$ cat config.mk
export PLATFORM = asap7
export DESIGN_NAME = div_count_calc
export DESIGN_NICKNAME = d
export VERILOG_FILES = /design/src/rtl/div_count_calc_pkg.sv /design/src/rtl/seq_restoring_divider.sv /design/src/rtl/div_count_calc.sv
export SDC_FILE = /design/constraint.sdc
export NUM_CORES = 1
export LEC_CHECK = 0
export BUFFER_PORTS_ARGS = -buffer_cell BUFx3_ASAP7_75t_R
export CORE_ASPECT_RATIO = 0.7
export CORE_MARGIN = 1
export CORE_UTILIZATION = 60
export CORNER = TC
export DETAILED_ROUTE_END_ITERATION = 12
export GPL_TIMING_DRIVEN = 0
export HOLD_SLACK_MARGIN = 6.0
export PLACE_DENSITY = 0.81
export REMOVE_ABC_BUFFERS = 1
export SLEW_MARGIN = 25
export SYNTH_ARGS = -nofsm -noshare
export SYNTH_HDL_FRONTEND = slang
export SYNTH_SLANG_ARGS = --single-unit
$ cat constraint.sdc
# times in ps, capacitances in fF
create_clock -name inclk -period 470 [get_ports inclk]
set_input_delay 23.5 -clock inclk [delete_from_list [all_inputs] [get_ports inclk]]
set_output_delay 23.5 -clock inclk [all_outputs]
set_load 1 [all_outputs]
$ cat src/rtl/div_count_calc_pkg.sv
// Shared types and constants for the divider-count calculator.
// DIV_COUNT_CALC_ROUND_EN widens the dividend by one bit for round-to-nearest.
package div_count_calc_pkg;

    typedef enum logic [1:0] {
        IDLE = 2'd0,
        DIV  = 2'd1,
        DONE = 2'd2
    } state_t;

`ifdef DIV_COUNT_CALC_ROUND_EN
    // CLK_FREQ_HZ + req_freq can carry into bit 32.
    localparam int DIVIDEND_W = 33;
    localparam int DIV_ITERS  = 33;
`else
    localparam int DIVIDEND_W = 32;
    localparam int DIV_ITERS  = 32;
`endif

endpackage

$ cat src/rtl/seq_restoring_divider.sv
// Unsigned restoring divider, one quotient bit per cycle, ITERS cycles per start.
// done_o is high during the cycle whose closing edge performs the final iteration.
module seq_restoring_divider #(
    parameter int DIVIDEND_W = 32,
    parameter int DIVISOR_W  = 33,
    parameter int ITERS      = DIVIDEND_W
) (
    input  logic                  clk_i,
    input  logic                  rst_i,
    input  logic                  start_i,
    input  logic [DIVIDEND_W-1:0] dividend_i,
    input  logic [DIVISOR_W-1:0]  divisor_i,
    output logic                  done_o,
    output logic [DIVIDEND_W-1:0] quotient_o,
    output logic [DIVISOR_W-1:0]  remainder_o
);

    localparam int CW = $clog2(ITERS + 1);

    logic                  running_q;
    logic [CW-1:0]         cnt_q;
    logic [DIVISOR_W-1:0]  rem_q;
    logic [DIVIDEND_W-1:0] quo_q;
    logic [DIVISOR_W-1:0]  dvs_q;

    logic [DIVISOR_W:0]    rem_shift;
    logic [DIVISOR_W-1:0]  rem_sub;
    logic                  fits;

    // The remainder stays below the divisor, so the low bits of the subtraction are exact.
    always_comb begin
        rem_shift = {rem_q, quo_q[DIVIDEND_W-1]};
        fits      = (rem_shift >= {1'b0, dvs_q});
        rem_sub   = rem_shift[DIVISOR_W-1:0] - dvs_q;
    end

    always_ff @(posedge clk_i) begin
        if (rst_i) begin
            running_q <= 1'b0;
            cnt_q     <= '0;
            rem_q     <= '0;
            quo_q     <= '0;
            dvs_q     <= '0;
        end else if (start_i) begin
            running_q <= 1'b1;
            cnt_q     <= CW'(ITERS);
            rem_q     <= '0;
            quo_q     <= dividend_i;
            dvs_q     <= divisor_i;
        end else if (running_q) begin
            rem_q <= fits ? rem_sub : rem_shift[DIVISOR_W-1:0];
            quo_q <= {quo_q[DIVIDEND_W-2:0], fits};
            cnt_q <= cnt_q - CW'(1);
            if (cnt_q == CW'(1)) begin
                running_q <= 1'b0;
            end
        end
    end

    assign done_o      = running_q && (cnt_q == CW'(1));
    assign quotient_o  = quo_q;
    assign remainder_o = rem_q;

endmodule

$ cat src/rtl/div_count_calc.sv
// Converts a requested output frequency into the clock divider's toggle count.
// Define DIV_COUNT_CALC_ROUND_EN for round-to-nearest instead of truncation.
module div_count_calc
    import div_count_calc_pkg::*;
#(
    parameter int unsigned CLK_FREQ_HZ   = 50_000_000,
    parameter int          FREQ_W        = 32,
    parameter int          CNT_W         = 32,
    parameter int unsigned DEFAULT_COUNT = 2
) (
    input  logic              inclk,
    input  logic              reset,
    // Handshake: a request transfers on a rising edge where req_valid && req_ready;
    // req_freq is sampled only on that edge and the requester may change it afterwards.
    input  logic              req_valid,
    output logic              req_ready,
    input  logic [FREQ_W-1:0] req_freq,
    output logic [CNT_W-1:0]  div_count,
    output logic              div_count_valid,
    output logic              busy,
    output logic              err_out,
    output state_t            state_o
);

    localparam int DVS_W = FREQ_W + 1;
    localparam int QW    = (DIVIDEND_W > CNT_W) ? DIVIDEND_W : CNT_W;
    localparam int QW1   = QW + 1;

    state_t                state_q;
    logic [CNT_W-1:0]      div_count_q;
    logic                  valid_q;
    logic                  err_q;
    logic                  busy_q;
    logic                  ready_q;
    logic                  zero_q;

    logic                  accept;
    logic                  div_start;
    logic                  div_done;
    logic [DVS_W-1:0]      divisor_d;
    logic [DIVIDEND_W-1:0] dividend_d;
    logic [DIVIDEND_W-1:0] div_quo;
    logic [DVS_W-1:0]      div_rem_unused;

    logic [QW1-1:0]        quo_w;
    logic [CNT_W-1:0]      res_count_d;
    logic                  res_err_d;

    assign accept    = req_valid && ready_q;
    assign div_start = accept && (req_freq != '0);
    assign divisor_d = {req_freq, 1'b0};

`ifdef DIV_COUNT_CALC_ROUND_EN
    assign dividend_d = DIVIDEND_W'(CLK_FREQ_HZ) + DIVIDEND_W'(req_freq);
`else
    assign dividend_d = DIVIDEND_W'(CLK_FREQ_HZ);
`endif

    seq_restoring_divider #(
        .DIVIDEND_W (DIVIDEND_W),
        .DIVISOR_W  (DVS_W),
        .ITERS      (DIV_ITERS)
    ) u_div (
        .clk_i       (inclk),
        .rst_i       (reset),
        .start_i     (div_start),
        .dividend_i  (dividend_d),
        .divisor_i   (divisor_d),
        .done_o      (div_done),
        .quotient_o  (div_quo),
        .remainder_o (div_rem_unused)
    );

    // A zero quotient means outclk cannot be that fast; the fastest legal count is 1.
    always_comb begin
        quo_w       = QW1'(div_quo);
        res_count_d = CNT_W'(quo_w);
        res_err_d   = 1'b0;
        if (quo_w == '0) begin
            res_count_d = CNT_W'(1);
            res_err_d   = 1'b1;
        end else if (quo_w > QW1'({CNT_W{1'b1}})) begin
            res_count_d = '1;
            res_err_d   = 1'b1;
        end
    end

    always_ff @(posedge inclk) begin
        if (reset) begin
            state_q     <= IDLE;
            div_count_q <= CNT_W'(DEFAULT_COUNT);
            valid_q     <= 1'b0;
            err_q       <= 1'b0;
            busy_q      <= 1'b0;
            ready_q     <= 1'b0;
            zero_q      <= 1'b0;
        end else begin
            valid_q <= 1'b0;
            err_q   <= 1'b0;
            case (state_q)
                IDLE: begin
                    if (accept) begin
                        ready_q <= 1'b0;
                        if (req_freq == '0) begin
                            zero_q  <= 1'b1;
                            state_q <= DONE;
                        end else begin
                            zero_q  <= 1'b0;
                            busy_q  <= 1'b1;
                            state_q <= DIV;
                        end
                    end else begin
                        ready_q <= 1'b1;
                    end
                end
                DIV: begin
                    if (div_done) begin
                        busy_q  <= 1'b0;
                        state_q <= DONE;
                    end
                end
                DONE: begin
                    state_q <= IDLE;
                    ready_q <= 1'b1;
                    if (zero_q) begin
                        err_q <= 1'b1;
                    end else begin
                        div_count_q <= res_count_d;
                        valid_q     <= 1'b1;
                        err_q       <= res_err_d;
                    end
                end
                default: begin
                    state_q <= IDLE;
                    busy_q  <= 1'b0;
                    ready_q <= 1'b0;
                end
            endcase
        end
    end

    assign req_ready       = ready_q;
    assign div_count       = div_count_q;
    assign div_count_valid = valid_q;
    assign err_out         = err_q;
    assign busy            = busy_q;
    assign state_o         = state_q;

endmodule

== After elaboration in Yosys (flattened, before gate mapping) ==
Cells that the tools add are included.

* Register bits after elaboration: 143
* Output and inout port bits: 38
* Word-level logic and storage cells: 62

* Bitwise gates (word level): 2
* Equal/unequal tests: 6
* $lt $le $gt $ge: 1
* Mux-type cells: 23
* Add/subtract/negate cells: 2
* Reductions and logical operators: 14

{| class="wikitable"
|+ Operator list
! cell !! number
|-
| $logic_not A32 Y1 || 2
|-
| $mux W26 || 2
|-
| $ge A34 B33 Y1 || 1
|-
| $mux W33 || 1
|-
| $sub A33 B33 Y33 || 1
|-
| $mux W32 || 1
|-
| $reduce_bool A32 Y1 || 1
|-
| $mux W6 || 2
|-
| $mux W1 || 11
|-
| $eq A6 B1 Y1 const B || 1
|-
| $mux W2 || 3
|-
| $ne A2 B2 Y1 const B || 3
|-
| $pmux W1 S3 || 2
|-
| $reduce_and A2 Y1 || 3
|-
| $sub A6 B1 Y6 const B || 1
|-
| $pmux W2 S2 || 1
|-
| $reduce_and A4 Y1 || 1
|-
| $reduce_or A2 Y1 || 2
|-
| $logic_and A1 B1 Y1 || 3
|-
| $eq A2 B1 Y1 const B || 1
|-
| $eq A2 B2 Y1 const B || 1
|-
| $logic_not A2 Y1 || 1
|-
| $not A1 Y1 || 2
|-
| $reduce_bool A2 Y1 || 1
|}

== Longest topological paths before layout ==
Gate-level depths: netlist of run 1.

* Word-level depth: 4
* Gate-level depth with buffers: 12
* Depth with buffers taken out: 12

== Cells and area by module ==
From an unflattened synthesis of run 1, not the netlist that was laid out.

* Cell total of the unflattened synthesis: 1112
* Area total of the unflattened synthesis: 138.043 um^2

{| class="wikitable"
|+ Modules (own cells, without submodules)
! module !! cells an instance !! times used !! area an instance (um^2) !! seq. area each (um^2)
|-
| seq_restoring_divider || 913 || 1 || 112.908 || 30.618
|-
| div_count_calc || 199 || 1 || 25.136 || 11.372
|}

== Worst setup path before layout of run 1 ==
Ideal clock, no wire load.

* Path kind: flip-flop to flip-flop
* Start point: reg u_div.dvs_q[1]
* End point: reg u_div.rem_q[15] (netlist: u_div.remainder_o[15])
* Arrival time: 394.7 ps
* Cell stages (with the launch flop): 13
* Path slack: 68.6 ps
* Data required time: 463.2 ps
* Path through: DFFHQNx1 > INVx1 > AND2x2 > FAx1 > OR2x2 > AO221x1 > AND5x1 > OA21x2 > OA211x2 > OR2x2 > XNOR2x2 > AO211x2 > OA211x2

* Longest elaborated chain between the ends: 2
* Elaborated cells between the ends (all ways): 3
* Classes of those cells: add/sub (1); order compare (1); mux (1)

{| class="wikitable"
|+ RTL lines
! element !! RTL line !! source
|-
| start: declaration || seq_restoring_divider.sv:24 || <nowiki>logic [DIVISOR_W-1:0] dvs_q;</nowiki>
|-
| start signal: assignment || seq_restoring_divider.sv:49 || <nowiki>dvs_q <= divisor_i;</nowiki>
|-
| $sub A33 B33 Y33 / $ge A34 B33 Y1 (equally long branches) || seq_restoring_divider.sv:34, seq_restoring_divider.sv:33 ||
|-
| $mux W33 * || seq_restoring_divider.sv:51 || <nowiki>rem_q <= fits ? rem_sub : rem_shift[DIVISOR_W-1:0];</nowiki>
|-
| end signal: assignment || seq_restoring_divider.sv:51 ||
|-
| end: declaration || seq_restoring_divider.sv:22 || <nowiki>logic [DIVISOR_W-1:0] rem_q;</nowiki>
|}

Every way passes the cells marked *; elsewhere a longest branch is shown, timed or not.
A chain may end at the register's enable or synchronous reset.

== Worst setup path in the final report of run 1 ==
* Start point: in req_freq[29]
* End point: reg u_div.rem_q[1] (netlist: u_div.remainder_o[1])

* Longest elaborated chain between the ends: 3

{| class="wikitable"
|+ RTL lines
! element !! RTL line !! source
|-
| start: declaration || div_count_calc.sv:17 || <nowiki>input logic [FREQ_W-1:0] req_freq,</nowiki>
|-
| $reduce_bool A32 Y1 || div_count_calc.sv:50 || <nowiki>assign div_start = accept && (req_freq != '0);</nowiki>
|-
| $logic_and A1 B1 Y1 || div_count_calc.sv:50 ||
|-
| $reduce_or A2 Y1 (no line) || n/a ||
|}

Every way passes these cells.

==> results of run 1 <==
-- where the power goes --
group | total [uW] | leakage, uW | switching (uW) | internal [uW]
sequential | 430 | 0.0319 | 34.3 | 396
combinational | 458 | 0.110 | 219 | 238
clock | 366 | 0.00784 | 146 | 220
-- registers in the layout (all words and copies together) (netlist names) --
signal	cells
err_out	1
div_count_valid	1
u_div.quotient_o	32
div_count	32
u_div.cnt_q	6
u_div.dvs_q	32
u_div.running_q	1
busy	1
u_div.remainder_o	33
req_ready	1
state_o	2
zero_q	1
-- kinds of logic after synthesis --
kind of cell / share of synthesized area (%)
compound gates: 31.5
simple gates: 20.8
buf+inv: 7.32
flops: 31.6
xor+xnor: 7.22
fa+ha+maj: 1.55
-- stage by stage --
stage	setup slack (ps)	util, %	cell area (um^2)	total power (uW)	instances
2_1_floorplan	-290	-	126	809	946
3_3_place_gp	-479	63.0	135	864	1108
3_5_place_dp	-40.4	64.8	139	871	1126
4_1_cts	2.82	70.7	152	1250	1257
5_1_grt	6.68	70.8	152	1280	1258
6_report	11.8	70.8	152	1250	1258
-- metal layers --
layer | global-route usage, % | part of all wire [%] | up-vias
M2 | 31.3 | 43 | 5578
M6 | 0 | 0 | 0
M5 | 2.40 | 1.5 | 0
M7 | 0 | 0 | -
M1 | - | - | 3875
M3 | 20.7 | 44 | 703
M4 | 3.08 | 11 | 56
-- how the worst max path moves through the flow --
| stage | start | endpoint | cells after the start |
|---|---|---|---|
| after global routing | u_div.dvs_q[19]$_SDFFE_PP0P_ | u_div.remainder_o[30]$_SDFFE_PP0P_ | 9 |
| after CTS | u_div.dvs_q[28]$_SDFFE_PP0P_ | u_div.remainder_o[30]$_SDFFE_PP0P_ | 9 |
| after floorplan | u_div.running_q$_SDFF_PP0_ | u_div.cnt_q[5]$_SDFFE_PP0P_ | 6 |
| after detailed placement | req_freq[21] | u_div.remainder_o[1]$_SDFFE_PP0P_ | 10 |
| final | req_freq[29] | u_div.remainder_o[1]$_SDFFE_PP0P_ | 11 |
| after global placement | u_div.running_q$_SDFF_PP0_ | u_div.cnt_q[5]$_SDFFE_PP0P_ | 6 |
-- worst max-delay path, delay by kind of cell --
family          cells  cell delay, ps
buf+inv             3              70
simple gates        6             359
compound gates      2              52
-- Yosys cell counts (3+ instances only) --
cell,count
BUFx2,60
AO32x1,4
XNOR2x2,47
DFFHQNx1,143
AO211x2,10
OR5x1,5
AOI221x1,6
AO22x1,9
NAND2x1,102
NAND3x1,7
AND4x1,17
OA33x2,5
BUFx3,4
OA31x2,17
AO221x1,13
NOR2x1,6
AOI21x1,26
OAI21x1,8
OA21x2,53
AOI22x1,4
BUFx6f,5
AND2x2,61
AND3x1,40
OR4x1,6
XNOR2x1,4
AO21x1,58
OR3x1,12
OR2x2,36
XOR2x2,8
AOI211x1,5
MAJx2,14
AND5x1,3
OA211x2,113
INVx1,96
-- layout by cell type, fill, tap and decap left out, types with 47 or more instances in the layout --
cell / count
XNOR2x2: 47
AND2x2: 61
NAND2x1: 102
DFFHQNx1: 142
INVx1: 94
BUFx3: 72
OA21x2: 55
BUFx2: 102
AO21x1: 57
OA211x2: 113
-- cell type report --
type                    count  share of cell area, %
clock buffers              25                   3.23
clock inverters             6                  0.336
inverters                  96                   2.80
multi-input cells         709                   53.1
flip-flops and latches    143                   27.5
well taps                  90                   1.73
repair buffers            189                   11.3
-- what timing repair did --
action / 4_1_cts / 5_1_grt
gates cloned: 1 / 1
pin swaps: 1 / 1
hold buffers: 99 / 0
setup endpoints to repair: 1 / 1
endpoints found under the hold margin: 45 / 0
==> impl_metrics.ini, run 1 <==
[yosys]
ys.flop_type = DFFHQNx1
yosys.area.top_type = DFFHQNx1
synthTopCellsByArea = DFFHQNx1, OA211x2, NAND2x1
ys_seq_area_share_pct = 31.6
async_flop_share_pct = 0
ys_types = 41
synth_seq_cells = 143
synth_cells = 1015
netlist_area_um2 = 132
synth_top_cell_area_share_pct = 31.6
avgSynthCellArea_um2 = 0.130
yosysWarnings = 1

[outcome]
status = finished clean

[detailed_routing]
vias = 10212
drt-pass1-iter-count = 4
drt-wirelength-per-cell_um = 2.23
viasPerCell = 8.12
drc = 0
drt-m2-wl_mm = 1.20
wl_mm = 2.80
drtAntennaViolNets = 0
m4_length_um = 319
drt-initial-drc-count = 297
m3_wirelength_mm = 1.24

[die]
fp.dieH_um = 14.4
die_w_um = 19.7
rows = 45
start_util_pct = 61.4
die_area_um2 = 284
io_pins = 73
design.core.area_um2 = 215

[place]
place_congestion = 0.585
io_buffers = 72
place_hpwl_mm = 1.87

[cts]
ctsResizeCount = 0
cts_setup_buffers = 0
htree_num_levels = 4
path_clk_slew_ps = 17
cts_tree = built
cts_made_buffers = 17
cts.path.max_buffers = 2
cts_root_buffer = BUFx4
insertion_delay_ps = 87
cts.sinks = 143

[setup_path]
r2r_setup_slack_ps = 16
start_kind = input port
critPathRequiredTime_ps = 535
critical_path.slowest_cell = AND2x2
reg2reg_from = u_div.dvs_q[28]$_SDFFE_PP0P_
cp.arrival_ps = 523
critical_path_class = in2reg
rr_worst_depth = 9
cpMostUsedCell = OR4x1
path_max_fanout = 48
cp-end-kind = register
worstReg2RegEnd = u_div.remainder_o[30]$_SDFFE_PP0P_
slowest_delay_ps = 87
worstPathCellList = BUFx2 > BUFx3 > OR4x1 > OR5x1 > OR4x1 > NAND2x1 > BUFx6f > AND2x2 > AND3x1 > OA211x2 > AO211x2

[global_routing]
grt_overflow = 0
track_usage_pct = 11.8
grt_pass1_wl_mm = 4.38
grt_pass1_vias = 8806
grt_max_degree = 49

[timing]
layout_min_cycle_time_ps = 458
holdWs_ps = 9.34
slew_headroom_pct = 44.0
period_share_pct = 97.5
fin_skew_ps = 7.29
max_freq_mhz = 2180
setup-tns-final_ps = 0
tightest_slew_ps = 179
setup_viol = 0
drv_slew = 0
finalHoldViolCount = 0
grt_setup_unrepaired = false

[layout]
final-seq-area_um2 = 41.7
multi_input_area_um2 = 80.7
area_growth_pct = 15.2
layout.nets = 1192
antenna_cells = 0
num-fill-cells = 1022
drive_gt1_share_pct = 51.0

[power]
power-per-cell-area_nw_per_um2 = 8250
leakagePower_uw = 0.150
vdd_drop_max_mv = 3.16

[worst_hold_path]
hp-class = in2reg
whs_path_depth = 4
hp-start = reset
hold_path_end = u_div.quotient_o[25]$_SDFFE_PP0P_

[flow_run]
cap_violations = 0
(Power assumes the default switching activity.)
==> inputs of run 2 (changes only) <==
--- a/config.mk
+++ b/config.mk
@@ -15,6 +15,7 @@
 export HOLD_SLACK_MARGIN = 6.0
 export PLACE_DENSITY = 0.81
 export REMOVE_ABC_BUFFERS = 1
+export SETUP_SLACK_MARGIN = 50.0
 export SLEW_MARGIN = 25
 export SYNTH_ARGS = -nofsm -noshare
 export SYNTH_HDL_FRONTEND = slang
==> run 2 against run 1 <==
Routed wire length up 2.4%. Core utilization rose by 1.5 points. Global-route usage rose by 0.13 points.
==> impl_metrics.ini, run 2 (same netlist as run 1, synthesis figures left out) <==
[outcome]
status = finished clean

[detailed_routing]
drt-wirelength-per-cell_um = 2.22
viasPerCell = 7.93
drtAntennaViolNets = 0
drt-initial-drc-count = 330
vias = 10235
drc = 0
drt-pass1-iter-count = 4
wl_mm = 2.87

[timing]
holdWs_ps = 11.1
slew_headroom_pct = 52.2
setup_viol = 0
period_share_pct = 88.0
max_freq_mhz = 2420
tightest_slew_ps = 153
fin_skew_ps = 6.81
worst_slack_ps = 56.3
grt_setup_unrepaired = false
drv_slew = 0
layout_min_cycle_time_ps = 414
finalHoldViolCount = 0

[global_routing]
grt_pass1_vias = 8902
track_usage_pct = 11.9
grt_pass1_wl_mm = 4.42
grt_overflow = 0
grt_max_degree = 49

[place]
io_buffers = 72
place_inst = 1126
place_congestion = 0.585
place_hpwl_mm = 1.87
place_ws_ps = -40.4

[cts]
cts_made_buffers = 17
cts.sinks = 143
cts.path.max_buffers = 2
cts_root_buffer = BUFx4
insertion_delay_ps = 86
htree_num_levels = 4
path_clk_slew_ps = 17
cts_tree = built

[layout]
antenna_cells = 0
mostFrequentLayoutCell = DFFHQNx1
area_growth_pct = 17.7
drive_gt1_share_pct = 53.3
instances_no_fill = 1290
largest_reg_flops = 33
layout.nets = 1224
final_cell_mix = DFFHQNx1, OA211x2, NAND2x1, BUFx2, BUFx3
utilization_pct = 72.3

[die]
fp.dieH_um = 14.4
design.core.area_um2 = 215
io_pins = 73
die_w_um = 19.7
start_util_pct = 61.4
rows = 45
die_area_um2 = 284

[power]
vdd_drop_max_mv = 3.01
power.total_uw = 1280
leakagePower_uw = 0.156
power-per-cell-area_nw_per_um2 = 8230

[setup_path]
start_kind = input port
worstPathCellList = BUFx2 > BUFx3 > OR4x1 > OR5x1 > OR4x1 > NAND2x1 > BUFx6f > AND2x4 > AND3x1 > OA211x2 > AO211x2
cp-end-kind = register
critPathLaunch = req_freq[29]
critical_path.slowest_cell = OR4x1
crit_buf_inv = 3
path_max_fanout = 48
cp.arrival_ps = 479
slowest_delay_ps = 68
critical_path.top_delay_family = simple AND/OR/NAND/NOR gates
cpMostUsedCell = OR4x1
critPathRequiredTime_ps = 536
cp.depth = 11
r2r_setup_slack_ps = 56
reg2reg_from = u_div.dvs_q[1]$_SDFFE_PP0P_
worstReg2RegEnd = u_div.remainder_o[15]$_SDFFE_PP0P_
cp-endpoint = u_div.remainder_o[1]$_SDFFE_PP0P_
rr_worst_depth = 12
critical_path_class = in2reg

[worst_hold_path]
hp-class = in2reg

[flow_run]
cap_violations = 0
-- run 2: worst min-delay path by stage --
| stage | from | to | depth (start not counted) |
|---|---|---|---|
| global placement | reset | u_div.quotient_o[7]$_SDFFE_PP0P_ | 2 |
| finish | reset | u_div.quotient_o[25]$_SDFFE_PP0P_ | 4 |
| global route | reset | u_div.quotient_o[25]$_SDFFE_PP0P_ | 4 |
| floorplan | reset | busy$_SDFFE_PP0P_ | 1 |
| detailed placement | reset | u_div.quotient_o[12]$_SDFFE_PP0P_ | 2 |
| CTS | reset | u_div.quotient_o[25]$_SDFFE_PP0P_ | 4 |
-- run 2: power breakdown --
group | internal, uW | switching [uW]
Combinational | 254 | 227
Sequential | 396 | 32.5
Clock | 220 | 146
Total | 870 | 406
-- run 2: layer usage --
metal	up-vias	wire length (um)	global-route usage, %
M7	-	0	0
M6	0	0	0
M5	0	44	2.40
M4	59	331	3.13
M3	671	1280	21.0
M2	5564	1210	31.6
M1	3941	-	-
-- run 2: what timing repair did --
item	CTS	global route
setup buffers	11	20
gates resized for setup	7	7
endpoints found under the hold margin	45	0
pin swaps	7	9
cloned	2	1
hold buffers	99	0
endpoints found under the setup margin	33	28
-- run 2: layout make-up --
cell class	count	area, um^2
well taps	90	2.62
multi-input cells	710	80.9
fillers	1019	59.5
repair buffers	220	20.0
inverters	96	4.30
clock inverters	6	0.510
clock buffers	25	4.90
flip-flops and latches	143	41.8
-- run 2: per-stage QoR --
stage,cell area (um^2),TNS (ps)
final,155,0
after global placement,135,-30738
after detailed placement,139,-482
after floorplan,126,-15048
after global routing,155,0
after CTS,153,0
-- run 2: worst min-delay path: cells and delay by family --
family,cells,cell delay [ps]
AO/OA/AOI/OAI,1,27
buffers and inverters,3,57
==> inputs of run 3 (changes only) <==
--- a/config.mk
+++ b/config.mk
@@ -5,6 +5,7 @@
 export SDC_FILE = /design/constraint.sdc
 export NUM_CORES = 1
 export LEC_CHECK = 0
+export ABC_AREA = 1
 export BUFFER_PORTS_ARGS = -buffer_cell BUFx3_ASAP7_75t_R
 export CORE_ASPECT_RATIO = 0.7
 export CORE_MARGIN = 1
@@ -13,6 +14,7 @@
 export DETAILED_ROUTE_END_ITERATION = 12
 export GPL_TIMING_DRIVEN = 0
 export HOLD_SLACK_MARGIN = 6.0
+export MAX_ROUTING_LAYER = M5
 export PLACE_DENSITY = 0.81
 export REMOVE_ABC_BUFFERS = 1
 export SETUP_SLACK_MARGIN = 50.0
==> run 3 against run 2 <==
Count of clock-buffer cells in the layout did not move. Die area is 6.1% higher. Final cell count is 16% higher. Critical path depth increased by 1. Routed wire length shrank 5.9%. Core utilization down 0.45 points. Non-clock buffer count up 10. Register-to-register slack improved by 36 ps.
==> impl_metrics.ini, run 3 <==
[worst_hold_path]
hold_path_end = u_div.quotient_o[14]$_SDFFE_PP0P_
whs_path_depth = 2
hp-start = reset
hp-class = in2reg

[place]
io_buffers = 72
place_ws_ps = 29.1
place_congestion = 0.621
place_hpwl_mm = 1.99

[timing]
tightest_slew_ps = 192
worst_slack_ps = 91.9
grt_setup_unrepaired = false
period_share_pct = 80.4
layout_min_cycle_time_ps = 378
fin_skew_ps = 8.44
drv_slew = 0
finalHoldViolCount = 0
max_freq_mhz = 2650
setup_viol = 0
slew_headroom_pct = 39.9

[outcome]
status = finished clean

[yosys]
synth_common_cells = INVx1, AOI21x1, DFFHQNx1
netlist_area_um2 = 141
synthAdderAreaFrac_pct = 0.517
synth_seq_cells = 143
synth_comb_area_leader = compound AO/OA/AOI/OAI gates
ys_seq_area_share_pct = 29.6
synth_cells = 1192
synth.most_common_cell = INVx1
ys_types = 30
yosys.area.top_type = DFFHQNx1
synth-simple-area-share_pct = 23.8
synth_compound_area_share_pct = 28.6
synthTopCellsByArea = DFFHQNx1, AOI21x1, NAND2x1
synthXorXnorAreaFrac_pct = 7.74
yosysWarnings = 1
synth_top_cell_area_share_pct = 29.6
async_flop_share_pct = 0
ys.flop_type = DFFHQNx1
avgSynthCellArea_um2 = 0.118

[layout]
drive_gt1_share_pct = 34.4
largest_reg_flops = 33
utilization_pct = 71.8
mostFrequentLayoutCell = INVx1
final_cell_mix = INVx1, AOI21x1, DFFHQNx1
antenna_cells = 0
area_growth_pct = 18.1
num-fill-cells = 1156
layout.nets = 1420

[detailed_routing]
drt-pass1-iter-count = 4
drtAntennaViolNets = 0
drc = 0
wl_mm = 2.70
drt-wirelength-per-cell_um = 1.81
m3_wirelength_mm = 1.25
viasPerCell = 6.88
m4_length_um = 228
drt-initial-drc-count = 218
drt-m2-wl_mm = 1.16
vias = 10259

[setup_path]
reg2reg_from = u_div.dvs_q[21]$_SDFFE_PP0P_
cpMostUsedCell = NAND2x1
worstPathCellList = XNOR2x2 > NAND2x1 > NOR2x1 > NAND2x1 > NOR2x1 > NAND3x1 > OAI21x1 > AOI21x1 > BUFx6f > BUFx6f > NAND2x1 > AOI21x1
cp.arrival_ps = 450
cp-end-kind = register
rr_worst_depth = 12
worstReg2RegEnd = u_div.remainder_o[20]$_SDFFE_PP0P_
critical_path.slowest_cell = DFFHQNx1
path_max_fanout = 8
start_kind = register
critPathRequiredTime_ps = 542
critical_path_class = reg2reg
slowest_delay_ps = 72
r2r_setup_slack_ps = 92

[flow_run]
cap_violations = 0

[die]
rows = 47
design.core.area_um2 = 232
io_pins = 73
fp.dieH_um = 14.8
die_w_um = 20.3
die_area_um2 = 301
start_util_pct = 60.8

[power]
power-per-cell-area_nw_per_um2 = 8420
leakagePower_uw = 0.157
vdd_drop_max_mv = 2.87

[cts]
cts_made_buffers = 17
insertion_delay_ps = 88
cts_tree = built
cts.sinks = 143
htree_num_levels = 4
path_clk_slew_ps = 16
cts.path.max_buffers = 2
cts_root_buffer = BUFx4

[global_routing]
grt_pass1_vias = 9589
grt_overflow = 0
grt_max_degree = 50
grt_pass1_wl_mm = 4.46
track_usage_pct = 14.5
==> run 3: cell count changes after synthesis, sizes merged, moves of 27 or more <==
| cell | previous run | this run |
|---|---|---|
| AOI21 | 26 | 159 |
| INV | 96 | 205 |
| NAND3 | 7 | 34 |
| NOR2 | 6 | 82 |
| OA211 | 113 | 4 |
| OAI21 | 8 | 63 |
| OR2 | 36 | 1 |
==> run 3: critical path: cells and delay by family (launching register included) <==
kind	cells	cell delay (ps)
AO/OA/AOI/OAI	3	60
buffers and inverters	2	55
AND/OR/NAND/NOR	6	118
flip-flops	1	72
XOR/XNOR	1	49
==> run 3: cells by family after synthesis <==
kind of cell             Yosys count
AO/OA/AOI/OAI                    371
XOR/XNOR                          68
adder cells (fa/ha/maj)            5
buffers and inverters            262
flip-flops                       143
AND/OR/NAND/NOR                  343
==> run 3: worst max-delay path by stage <==
| stage | startpoint | slack, ps | end | cells past startpoint |
|---|---|---|---|---|
| after CTS | u_div.remainder_o[2]$_SDFFE_PP0P_ | 50 | u_div.remainder_o[23]$_SDFFE_PP0P_ | 12 |
| after detailed placement | u_div.running_q$_SDFF_PP0_ | 29 | u_div.cnt_q[5]$_SDFFE_PP0P_ | 8 |
| after floorplan | req_freq[29] | -422 | u_div.cnt_q[5]$_SDFFE_PP0P_ | 5 |
| after global placement | req_freq[17] | -638 | u_div.quotient_o[7]$_SDFFE_PP0P_ | 6 |
| final | u_div.dvs_q[21]$_SDFFE_PP0P_ | 92 | u_div.remainder_o[20]$_SDFFE_PP0P_ | 12 |
| after global routing | u_div.dvs_q[21]$_SDFFE_PP0P_ | 78 | u_div.remainder_o[20]$_SDFFE_PP0P_ | 12 |
==> run 3: per-layer routing <==
layer / global-route usage, % / share of wire (%) / up-vias
M2: 28.1 / 43 / 5524
M5: 2.46 / 2.2 / 0
M3: 21.1 / 46 / 473
M1: - / - / 4199
M6: - / 0 / 0
M7: - / 0 / -
M4: 2.74 / 8.5 / 63
==> run 3: power by group <==
part	internal, uW	switching [uW]	total [uW]
Sequential	395	25.2	420
Combinational	251	334	585
Clock	241	155	396
Total	886	514	1400
==> run 3: timing repair <==
item                                   CTS  global route
setup buffers                            0             5
gates resized for setup                  1             0
hold buffers                           119             4
setup endpoints to repair                1             9
pin swaps                                0             1
endpoints found under the hold margin   35             4
==> run 3: metrics by stage <==
step	setup TNS (ps)	instance area, um^2	power (uW)	cells	hold slack, ps
floorplan	-25038	136	911	1135	18.2
global placement	-46101	145	978	1301	46.0
detailed placement	0	151	990	1329	45.9
CTS	0	165	1400	1480	9.42
global route	0	166	1440	1491	6.23
finish	0	166	1400	1491	8.84
==> run 3: final cells by class <==
cell class                      count  area [um^2]  share of cell area (%)
Clock inverter                      7        0.875                   0.526
Sequential cell                   143         41.7                    25.1
Clock buffer                       25         5.25                    3.15
Inverter                          205         9.13                    5.49
Tap cell                           94         2.74                    1.65
Timing Repair Buffer              230         21.2                    12.7
Multi-Input combinational cell    787         85.5                    51.4
